**src/rtl/mc_pkg.sv**
```systemverilog
// Shared definitions for the multi-cycle controller: FSM states, opcode/funct
// values, datapath select codes and the control-word bundle.
package mc_pkg;

  typedef enum logic [2:0] {
    S_IF  = 3'd0,
    S_ID  = 3'd1,
    S_EX  = 3'd2,
    S_MEM = 3'd3,
    S_WB  = 3'd4,
    S_ERR = 3'd5
  } state_t;

  localparam logic [5:0] OP_RTYPE = 6'b000000;
  localparam logic [5:0] OP_LW    = 6'b100011;
  localparam logic [5:0] OP_SW    = 6'b101011;
  localparam logic [5:0] OP_BEQ   = 6'b000100;
  localparam logic [5:0] OP_ADDI  = 6'b001000;
  localparam logic [5:0] OP_J     = 6'b000010;

  localparam logic [5:0] FN_ADD = 6'b100000;
  localparam logic [5:0] FN_SUB = 6'b100010;
  localparam logic [5:0] FN_AND = 6'b100100;
  localparam logic [5:0] FN_OR  = 6'b100101;
  localparam logic [5:0] FN_SLT = 6'b101010;

  localparam logic [1:0] ALUOP_ADD   = 2'b00;
  localparam logic [1:0] ALUOP_SUB   = 2'b01;
  localparam logic [1:0] ALUOP_FUNCT = 2'b10;

  localparam logic [1:0] PCSRC_ALU    = 2'b00;
  localparam logic [1:0] PCSRC_ALUOUT = 2'b01;
  localparam logic [1:0] PCSRC_JUMP   = 2'b10;

  localparam logic [1:0] SRCB_REG    = 2'b00;
  localparam logic [1:0] SRCB_FOUR   = 2'b01;
  localparam logic [1:0] SRCB_IMM    = 2'b10;
  localparam logic [1:0] SRCB_BRANCH = 2'b11;

  typedef struct packed {
    logic       ir_write;
    logic       pc_write;
    logic       pc_write_cond;
    logic       reg_write;
    logic       reg_dst;
    logic       mem_to_reg;
    logic       mem_read;
    logic       mem_write;
    logic       alu_src_a;
    logic [1:0] alu_src_b;
    logic [1:0] pc_src;
    logic [1:0] alu_op;
    logic       fault;
  } ctrl_t;

  localparam ctrl_t CTRL_IDLE = '0;

  // R-type is only legal for the five ALU functions the datapath implements.
  function automatic logic instr_legal(input logic [5:0] op, input logic [5:0] funct);
    logic ok;
    ok = 1'b0;
    case (op)
      OP_RTYPE: begin
        case (funct)
          FN_ADD, FN_SUB, FN_AND, FN_OR, FN_SLT: ok = 1'b1;
          default: ok = 1'b0;
        endcase
      end
      OP_LW, OP_SW, OP_BEQ, OP_ADDI, OP_J: ok = 1'b1;
      default: ok = 1'b0;
    endcase
    return ok;
  endfunction

endpackage

```
**src/rtl/mc_decode.sv**
```systemverilog
// Moore output decode: maps the FSM state and the latched opcode onto the
// datapath control word.
module mc_decode
  import mc_pkg::*;
(
  input  state_t     state,
  input  logic [5:0] op_q,
  output ctrl_t      ctrl
);

  always_comb begin
    ctrl = CTRL_IDLE;
    case (state)
      S_IF: begin
        ctrl.ir_write  = 1'b1;
        ctrl.pc_write  = 1'b1;
        ctrl.alu_src_a = 1'b0;
        ctrl.alu_src_b = SRCB_FOUR;
        ctrl.alu_op    = ALUOP_ADD;
        ctrl.pc_src    = PCSRC_ALU;
      end
      // ALU precomputes the branch target while the register file is read.
      S_ID: begin
        ctrl.alu_src_a = 1'b0;
        ctrl.alu_src_b = SRCB_BRANCH;
        ctrl.alu_op    = ALUOP_ADD;
      end
      S_EX: begin
        case (op_q)
          OP_RTYPE: begin
            ctrl.alu_src_a = 1'b1;
            ctrl.alu_src_b = SRCB_REG;
            ctrl.alu_op    = ALUOP_FUNCT;
          end
          OP_LW, OP_SW, OP_ADDI: begin
            ctrl.alu_src_a = 1'b1;
            ctrl.alu_src_b = SRCB_IMM;
            ctrl.alu_op    = ALUOP_ADD;
          end
          OP_BEQ: begin
            ctrl.alu_src_a     = 1'b1;
            ctrl.alu_src_b     = SRCB_REG;
            ctrl.alu_op        = ALUOP_SUB;
            ctrl.pc_write_cond = 1'b1;
            ctrl.pc_src        = PCSRC_ALUOUT;
          end
          OP_J: begin
            ctrl.pc_write = 1'b1;
            ctrl.pc_src   = PCSRC_JUMP;
          end
          default: ;
        endcase
      end
      S_MEM: begin
        ctrl.mem_read  = (op_q == OP_LW);
        ctrl.mem_write = (op_q == OP_SW);
      end
      S_WB: begin
        ctrl.reg_write  = 1'b1;
        ctrl.reg_dst    = (op_q == OP_RTYPE);
        ctrl.mem_to_reg = (op_q == OP_LW);
      end
      S_ERR: ctrl.fault = 1'b1;
      default: ;
    endcase
  end

endmodule

```
**src/rtl/mc_control.sv**
```systemverilog
// Multi-cycle MIPS-style controller: IF/ID/EX/MEM/WB FSM with a data-memory
// timeout, a sticky error state and saturating cycle/instruction counters.
module mc_control
  import mc_pkg::*;
#(
  parameter int CNT_W       = 16,
  parameter int MEM_TIMEOUT = 15
) (
  input  logic             CLK,
  input  logic             START,
  input  logic [5:0]       Op,
  input  logic [5:0]       Funct,
  input  logic             Zero,
  input  logic             DM_Ready,
  output logic             IRWrite,
  output logic             PCWrite,
  output logic             PCWriteCond,
  output logic             RegWrite,
  output logic             RegDst,
  output logic             MemtoReg,
  output logic             MemRead,
  output logic             MemWrite,
  output logic             ALUSrcA,
  output logic [1:0]       ALUSrcB,
  output logic [1:0]       PCSrc,
  output logic [1:0]       ALUOp,
  output logic [CNT_W-1:0] CycleCount,
  output logic [CNT_W-1:0] InstrCount,
  output logic             Fault
);

  localparam int TW = $clog2(MEM_TIMEOUT + 1);

  state_t           state_q, state_d;
  logic [5:0]       op_q;
  logic [TW-1:0]    mem_cnt;
  logic             mem_timeout;
  logic             retire;
  logic [CNT_W-1:0] cycle_cnt, instr_cnt;
  ctrl_t            dec, ctrl;

  // Zero only qualifies PCWriteCond inside the datapath; the FSM never needs it.
  logic unused_zero;
  assign unused_zero = Zero;

  always_ff @(posedge CLK or negedge START) begin
    if (!START) begin
      state_q <= S_IF;
      op_q    <= '0;
    end else begin
      state_q <= state_d;
      if (state_q == S_ID) op_q <= Op;
    end
  end

  assign mem_timeout = (mem_cnt == TW'(MEM_TIMEOUT - 1));

  always_comb begin
    state_d = state_q;
    case (state_q)
      S_IF: state_d = S_ID;
      S_ID: state_d = instr_legal(Op, Funct) ? S_EX : S_ERR;
      S_EX: begin
        case (op_q)
          OP_RTYPE, OP_ADDI: state_d = S_WB;
          OP_LW, OP_SW:      state_d = S_MEM;
          OP_BEQ, OP_J:      state_d = S_IF;
          default:           state_d = S_ERR;
        endcase
      end
      S_MEM: begin
        if (DM_Ready)         state_d = (op_q == OP_LW) ? S_WB : S_IF;
        else if (mem_timeout) state_d = S_ERR;
      end
      S_WB:    state_d = S_IF;
      S_ERR:   state_d = S_ERR;
      default: state_d = S_ERR;
    endcase
  end

  mc_decode u_decode (
    .state (state_q),
    .op_q  (op_q),
    .ctrl  (dec)
  );

  // Outputs are forced low combinationally so a falling START kills a write instantly.
  assign ctrl = START ? dec : CTRL_IDLE;

  assign IRWrite     = ctrl.ir_write;
  assign PCWrite     = ctrl.pc_write;
  assign PCWriteCond = ctrl.pc_write_cond;
  assign RegWrite    = ctrl.reg_write;
  assign RegDst      = ctrl.reg_dst;
  assign MemtoReg    = ctrl.mem_to_reg;
  assign MemRead     = ctrl.mem_read;
  assign MemWrite    = ctrl.mem_write;
  assign ALUSrcA     = ctrl.alu_src_a;
  assign ALUSrcB     = ctrl.alu_src_b;
  assign PCSrc       = ctrl.pc_src;
  assign ALUOp       = ctrl.alu_op;
  assign Fault       = ctrl.fault;

  always_ff @(posedge CLK or negedge START) begin
    if (!START)                 mem_cnt <= '0;
    else if (state_q != S_MEM)  mem_cnt <= '0;
    else if (!DM_Ready)         mem_cnt <= mem_cnt + TW'(1);
  end

  assign retire = (state_q == S_EX || state_q == S_MEM || state_q == S_WB) &&
                  (state_d == S_IF);

  always_ff @(posedge CLK or negedge START) begin
    if (!START) begin
      cycle_cnt <= '0;
      instr_cnt <= '0;
    end else begin
      if (cycle_cnt != '1)           cycle_cnt <= cycle_cnt + CNT_W'(1);
      if (retire && instr_cnt != '1) instr_cnt <= instr_cnt + CNT_W'(1);
    end
  end

  assign CycleCount = cycle_cnt;
  assign InstrCount = instr_cnt;

endmodule

```
**config.mk**
```make
export PLATFORM = ihp-sg13g2
export DESIGN_NAME = mc_control
export DESIGN_NICKNAME = d
export VERILOG_FILES = /design/src/rtl/mc_pkg.sv /design/src/rtl/mc_decode.sv /design/src/rtl/mc_control.sv
export SDC_FILE = /design/constraint.sdc
export NUM_CORES = 1
export LEC_CHECK = 0
export ABC_AREA = 1
export BUFFER_PORTS_ARGS = -buffer_cell sg13g2_buf_4
export CAP_MARGIN = 20
export CORE_MARGIN = 20
export CORE_UTILIZATION = 50
export CTS_CLUSTER_DIAMETER = 50
export DETAILED_ROUTE_END_ITERATION = 12
export GPL_TIMING_DRIVEN = 0
export PLACE_DENSITY = 0.76
export SYNTH_ARGS = -nofsm -noshare
export SYNTH_HDL_FRONTEND = slang
export SYNTH_HIERARCHICAL = 1
export SYNTH_SLANG_ARGS = --single-unit
```
**constraint.sdc**
```tcl
create_clock -name CLK -period 1.85 [get_ports CLK]
set_input_delay 0.185 -clock CLK [delete_from_list [all_inputs] [get_ports CLK]]
set_output_delay 0.185 -clock CLK [all_outputs]
set_load 0.03 [all_outputs]
```
==> results of run 1 <==
==> path summary, 6_finish.rpt <==
| check | startpoint | end | slack (ns) | cells after the start |
|---|---|---|---|---|
| setup / recovery | InstrCount[0] | InstrCount[11] | 0.16 | 13 |
| hold / removal | Op[0] | op_q[0] | 0.13 | 3 |
| setup reg to reg | InstrCount[0] | InstrCount[11] | 0.16 | 13 |
| hold reg to reg | CycleCount[0] | CycleCount[0] | 0.30 | 1 |
| max in group asynchronous | START | op_q[4] | 0.96 | 4 |
| min in group asynchronous | START | InstrCount[9] | 0.27 | 2 |
==> worst max-delay path: cells and delay by family, from the launching register on <==
kind	cells	cell delay, ns
AND/OR/NAND/NOR	9	0.95
flip-flops	1	0.24
buffers and inverters	3	0.32
AO/OA/AOI/OAI	1	0.05
==> cell type report <==
| type | instances | area [µm²] |
|---|---|---|
| Buffer | 8 | 99.8 |
| Clock buffer | 9 | 131 |
| Clock inverter | 3 | 16.3 |
| Fill cell | 487 | 3140 |
| Inverter | 55 | 307 |
| Multi-Input combinational cell | 228 | 2140 |
| Sequential cell | 45 | 2210 |
| Timing Repair Buffer | 91 | 1120 |
==> stage by stage <==
step | TNS, ns | hold WS, ns | cells | worst slack (ns) | instance area (µm²)
after detailed placement | -1.09 | 0.296 | 414 | -0.103 | 5760
after global routing | -0.00759 | 0.116 | 439 | -0.00630 | 6020
after floorplan | 0 | 0.282 | 336 | 0.225 | 4750
after CTS | 0 | 0.114 | 429 | 0.0187 | 5940
after global placement | 0 | 0.292 | 398 | 0.137 | 5650
final | 0 | 0.129 | 439 | 0.157 | 6020
==> metal layers <==
metal | global-route usage [%] | wire, µm
Metal2 | 17.6 | 4940
Metal4 | 0 | 134
Metal5 | 0 | 0
Metal3 | 10.3 | 3830
==> cell families (layout without fill, tap and decap cells) <==
group           count (synthesis)  in the layout  synth area share [%]
xor+xnor                       26             26                  7.95
simple gates                  172            172                  31.1
buf+inv                        63            166                  8.56
flops                          45             45                  46.4
compound gates                 29             29                  5.58
mux                             1              1                 0.382
==> power breakdown <==
part / switching, mW / internal [mW]
registers: 0.102 / 1.50
clock network: 0.218 / 0.184
logic: 0.507 / 0.415
==> sequential cells by signal, indices dropped and copies added (netlist names) <==
register,cells
CycleCount,16
op_q,6
InstrCount,16
state_q,3
mem_cnt,4
==> timing repair <==
item | 4_1_cts | 5_1_grt
gates resized for setup | 1 | 5
endpoints found under the setup margin | 17 | 17
cloned | 0 | 0
pin swaps | 3 | 9
setup buffers | 3 | 10
==> cell usage in the layout (no fill, tap or decap), types with 6 or more instances in the layout <==
cell      instances
o21ai_1          19
nor2_1           23
inv_1            56
buf_1            29
nor2_2            6
nand2b_1          8
nand2_1          72
nor2b_1           7
dfrbpq_1         43
nor3_2            6
xnor2_1          23
nor3_1           15
nand3_1          16
buf_4            72
nand2_2           7
a21oi_1           9
==> impl_metrics.yaml, run 1 <==
floorplan:
  die_h_um: 137
  start_util_pct: 51.8
  core-area_mm2: 0.00916
  dieWidth_um: 137
  tap_cells: 0
  ios: 64
  dieArea_mm2: 0.0189
  num_rows: 25
detailed_routing:
  viasPerCell: 5.25
  ant_nets: 0
  drt-initial-drc-count: 154
  wirelength_um: 8910
  dr.pass1.iters: 4
  num_vias: 2306
  drc: 0
  wire_per_inst_um: 20.3
finish:
  diodes: 0
  fin_util_pct: 65.7
  area_growth_pct: 26.8
  nets: 454
  drive_gt1_share_pct: 23.9
global_route:
  grt_usage_pct: 6.74
  grt.overflow.total: 0
  antenna_found_initial: 0
  grt_pass1_vias: 2374
  grt_max_degree: 9
  grt_first_pass_wirelength_um: 14600
clocking:
  numCtsBuffers: 9
  cts.hold.buffers_added: 0
  cts_buffer_depth: 2
  clock_latency_ns: 0.23
  tritoncts: "done"
  htreeDepth: 3
  cts_root_buffer: "buf_4"
  cts_sinks: 45
  cts.clk_slew.worst_paths_ns: 0.05
pwr:
  ir_drop_mv: 6.85
  power.density_mw_per_mm2: 486
  p_leak_nw: 231
  fin_total_pwr_mw: 2.92
critical_path:
  cpPeakStageDelay_ns: 0.24
  start_kind: "flop"
  end_kind: "flop"
  cpMaxStageDelayCell: "dfrbpq_1"
  worstPathMaxFanout: 8
  path_class: "flop to flop"
  worstPathCellList: "nand2_2, nor3_2, nand4_1, buf_2, nor3_2, nand3_1, nor3_2, nand2b_2, nand2_2, buf_8, buf_2, nand2_1, o21ai_1"
  required_ns: 1.94
  arrival_ns: 1.78
  crit_top_cell: "nor3_2"
synthesis:
  yosysWarnings: 4
  synth_fp_nets: 352
  yosysUniqueCellTypes: 29
  yosys.cell_count.top_type: "nand2_1"
  syn_inst: 336
  netlist_area_mm2: 0.00475
  ys_seq_elements: 45
  netlist_top_cells_count: "72 x nand2_1, 53 x inv_1, 45 x dfrbpq_1"
  synthTopCellsByArea: "dfrbpq_1 46%, nand2_1 11%, xnor2_1 7.0%"
  ys.flop_type: "dfrbpq_1"
  yosys.area.top_type: "dfrbpq_1"
  ys_seq_area_share_pct: 46.4
  syn_avg_cell_area_um2: 14.1
  synth_top_area_share_pct: 46.4
sta:
  fin_crit_ns: 1.69
  fmax_mhz: 591
  clock_skew_ns: 0.00704
  hold_viol: 0
  fanout_violations: 0
  setup_viol: 0
  slew_viol_final: 0
  relSlewSlack_pct: 89.0
  tightestPinTransition_ns: 0.276
  fin_crit_sh_pct: 91.5
outcome:
  status: "finished clean"
place:
  place_hpwl_um: 7090
  portBuffers: 62
  gp_congestion: 0.546
min_path:
  min_path_type: "input pin to flop"
run:
  cap_viol_max_count: 0
Note: power is estimated with default switching activity, not from simulation.
==> run 2, diff against run 1 <==
REMOVE_ABC_BUFFERS = 1   (was unset)
==> run 2 against run 1 <==
  * Cell count down 2.5%
  * Non-clock buffer count down 11
  * Die area unchanged
  * Utilization down 1.2 points
  * Clock power about the same
  * Fmax down 4.6%
  * Critical path type unchanged
  * Critical endpoint unchanged
==> impl_metrics.yaml, run 2 (synthesized netlist as in run 1, its figures left out) <==
outcome:
  status: "finished clean"
floorplan:
  die_h_um: 137
  dieWidth_um: 137
  tap_cells: 0
  num_rows: 25
  start_util_pct: 51.8
  ios: 64
  core-area_mm2: 0.00916
  dieArea_mm2: 0.0189
critical_path:
  ff2ff_setup_slack_ns: 0.08
  end_kind: "flop"
  r2r_start: "InstrCount[1]"
  reg2reg_depth: 12
  start_kind: "flop"
  path_class: "flop to flop"
  required_ns: 1.96
  crit_start: "InstrCount[1]"
  timing.rr.end: "InstrCount[11]"
  worstPathMaxFanout: 6
  arrival_ns: 1.88
clocking:
  clock_latency_ns: 0.23
  cts_sinks: 45
  cts.hold.buffers_added: 0
  htreeDepth: 3
  cts.clk_slew.worst_paths_ns: 0.05
  tritoncts: "done"
  numCtsBuffers: 9
  cts_buffer_depth: 2
  cts_root_buffer: "buf_4"
global_route:
  grt_pass1_vias: 2212
  grt_usage_pct: 6.25
  grt_max_degree: 9
  grt.overflow.total: 0
  antenna_found_initial: 0
  grt_first_pass_wirelength_um: 13400
pwr:
  swShare_pct: 28.1
  power_frac_seq_pct: 56.2
  intPower_mw: 2.04
  power.density_mw_per_mm2: 481
  p_leak_nw: 242
  ir_drop_mv: 8.71
  clkPwrFrac_pct: 14.1
  pwr-share-comb_pct: 29.8
  switching_power_mw: 0.800
sta:
  fmax_mhz: 563
  fin_crit_sh_pct: 95.9
  tightestPinTransition_ns: 0.224
  fanout_violations: 0
  relSlewSlack_pct: 91.1
  setup_viol: 0
  setup_slack_ns: 0.0752
  clock_skew_ns: 0.00589
  hold_viol: 0
  fin_crit_ns: 1.77
  rsz0062_at_grt: "true"
  slew_viol_final: 0
detailed_routing:
  drc: 0
  num_vias: 2248
  drt-metal2-wl_um: 4640
  dr.pass1.iters: 4
  drt-initial-drc-count: 123
  highest_layer: "Metal4"
  wl_metal3_um: 3680
  viasPerCell: 5.25
  wirelength_um: 8380
  ant_nets: 0
  dr_wl_metal4_um: 61
  wire_per_inst_um: 19.6
finish:
  fillCellCount: 473
  seqCellArea_mm2: 0.00220
  drive_gt1_share_pct: 23.1
  finalNonFillerCells: 428
  area_growth_pct: 24.4
  multi_input_area_mm2: 0.00214
  final_common_cell: "buf_4"
  layout_common_cells: "73 x buf_4, 72 x nand2_1, 56 x inv_1"
  fin_util_pct: 64.5
  nets: 443
  diodes: 0
place:
  gp_congestion: 0.537
  dp.cells: 412
  portBuffers: 62
  place_hpwl_um: 6730
  dp_slack_ns: -0.0583
min_path:
  hold_end: "op_q[5]"
  hold_start: "Op[5]"
  holdPathStages: 3
  min_path_type: "input pin to flop"
run:
  cap_viol_max_count: 0
run 2: power by group through the flow:
stage / registers (mW) / logic (mW) / clock network (mW)
2_1_floorplan: 1.66 / 0.479 / 0
6_report: 1.60 / 0.847 / 0.400
5_1_grt: 1.61 / 0.939 / 0.450
4_1_cts: 1.60 / 0.824 / 0.415
3_5_place_dp: 1.62 / 0.821 / 0
3_3_place_gp: 1.64 / 0.724 / 0
run 2: worst max-delay path by stage:
stage,to,slack [ns],cells past startpoint
finish,InstrCount[11],0.08,12
global route,InstrCount[10],-0.0009,12
CTS,InstrCount[10],0.07,12
detailed placement,InstrCount[10],-0.06,12
global placement,CycleCount[14],-0.19,12
floorplan,CycleCount[14],0.02,12
run 2: final cells by class:
type | count | share of cell area, %
Timing Repair Buffer | 88 | 18.7
Multi-Input combinational cell | 228 | 36.3
Clock buffer | 9 | 2.21
Inverter | 55 | 5.19
Sequential cell | 45 | 37.3
Clock inverter | 3 | 0.276
run 2: what timing repair did:
item,CTS,global route
gates resized for setup,0,7
pin swaps,1,1
setup buffers,2,2
endpoints found under the setup margin,12,27
run 2: worst max-delay path: stages (launching register included):
cell and delay (ns):
dfrbpq_1 0.24, nand2_2 0.10, nor3_2 0.14, nand4_1 0.22
nor3_2 0.16, nand3_1 0.14, nor3_2 0.13, nand2b_2 0.07
nand2_2 0.03, buf_1 0.14, buf_1 0.17, nand2_1 0.07
o21ai_1 0.04
run 2: routing by layer:
layer   up-vias  GRT usage (%)
Metal1     1259              -
Metal2      970           15.8
Metal3       19           9.90
Metal4        0              0
Metal5        -              0
run 2: through the flow:
step | hold slack (ns) | total power, mW | setup TNS [ns] | cell area, µm²
after floorplan | 0.282 | 2.13 | 0 | 4650
after global placement | 0.292 | 2.36 | -2.38 | 5550
after detailed placement | 0.297 | 2.44 | -0.489 | 5710
after CTS | 0.115 | 2.84 | 0 | 5870
after global routing | 0.103 | 3.00 | -0.000877 | 5910
final | 0.122 | 2.84 | 0 | 5910
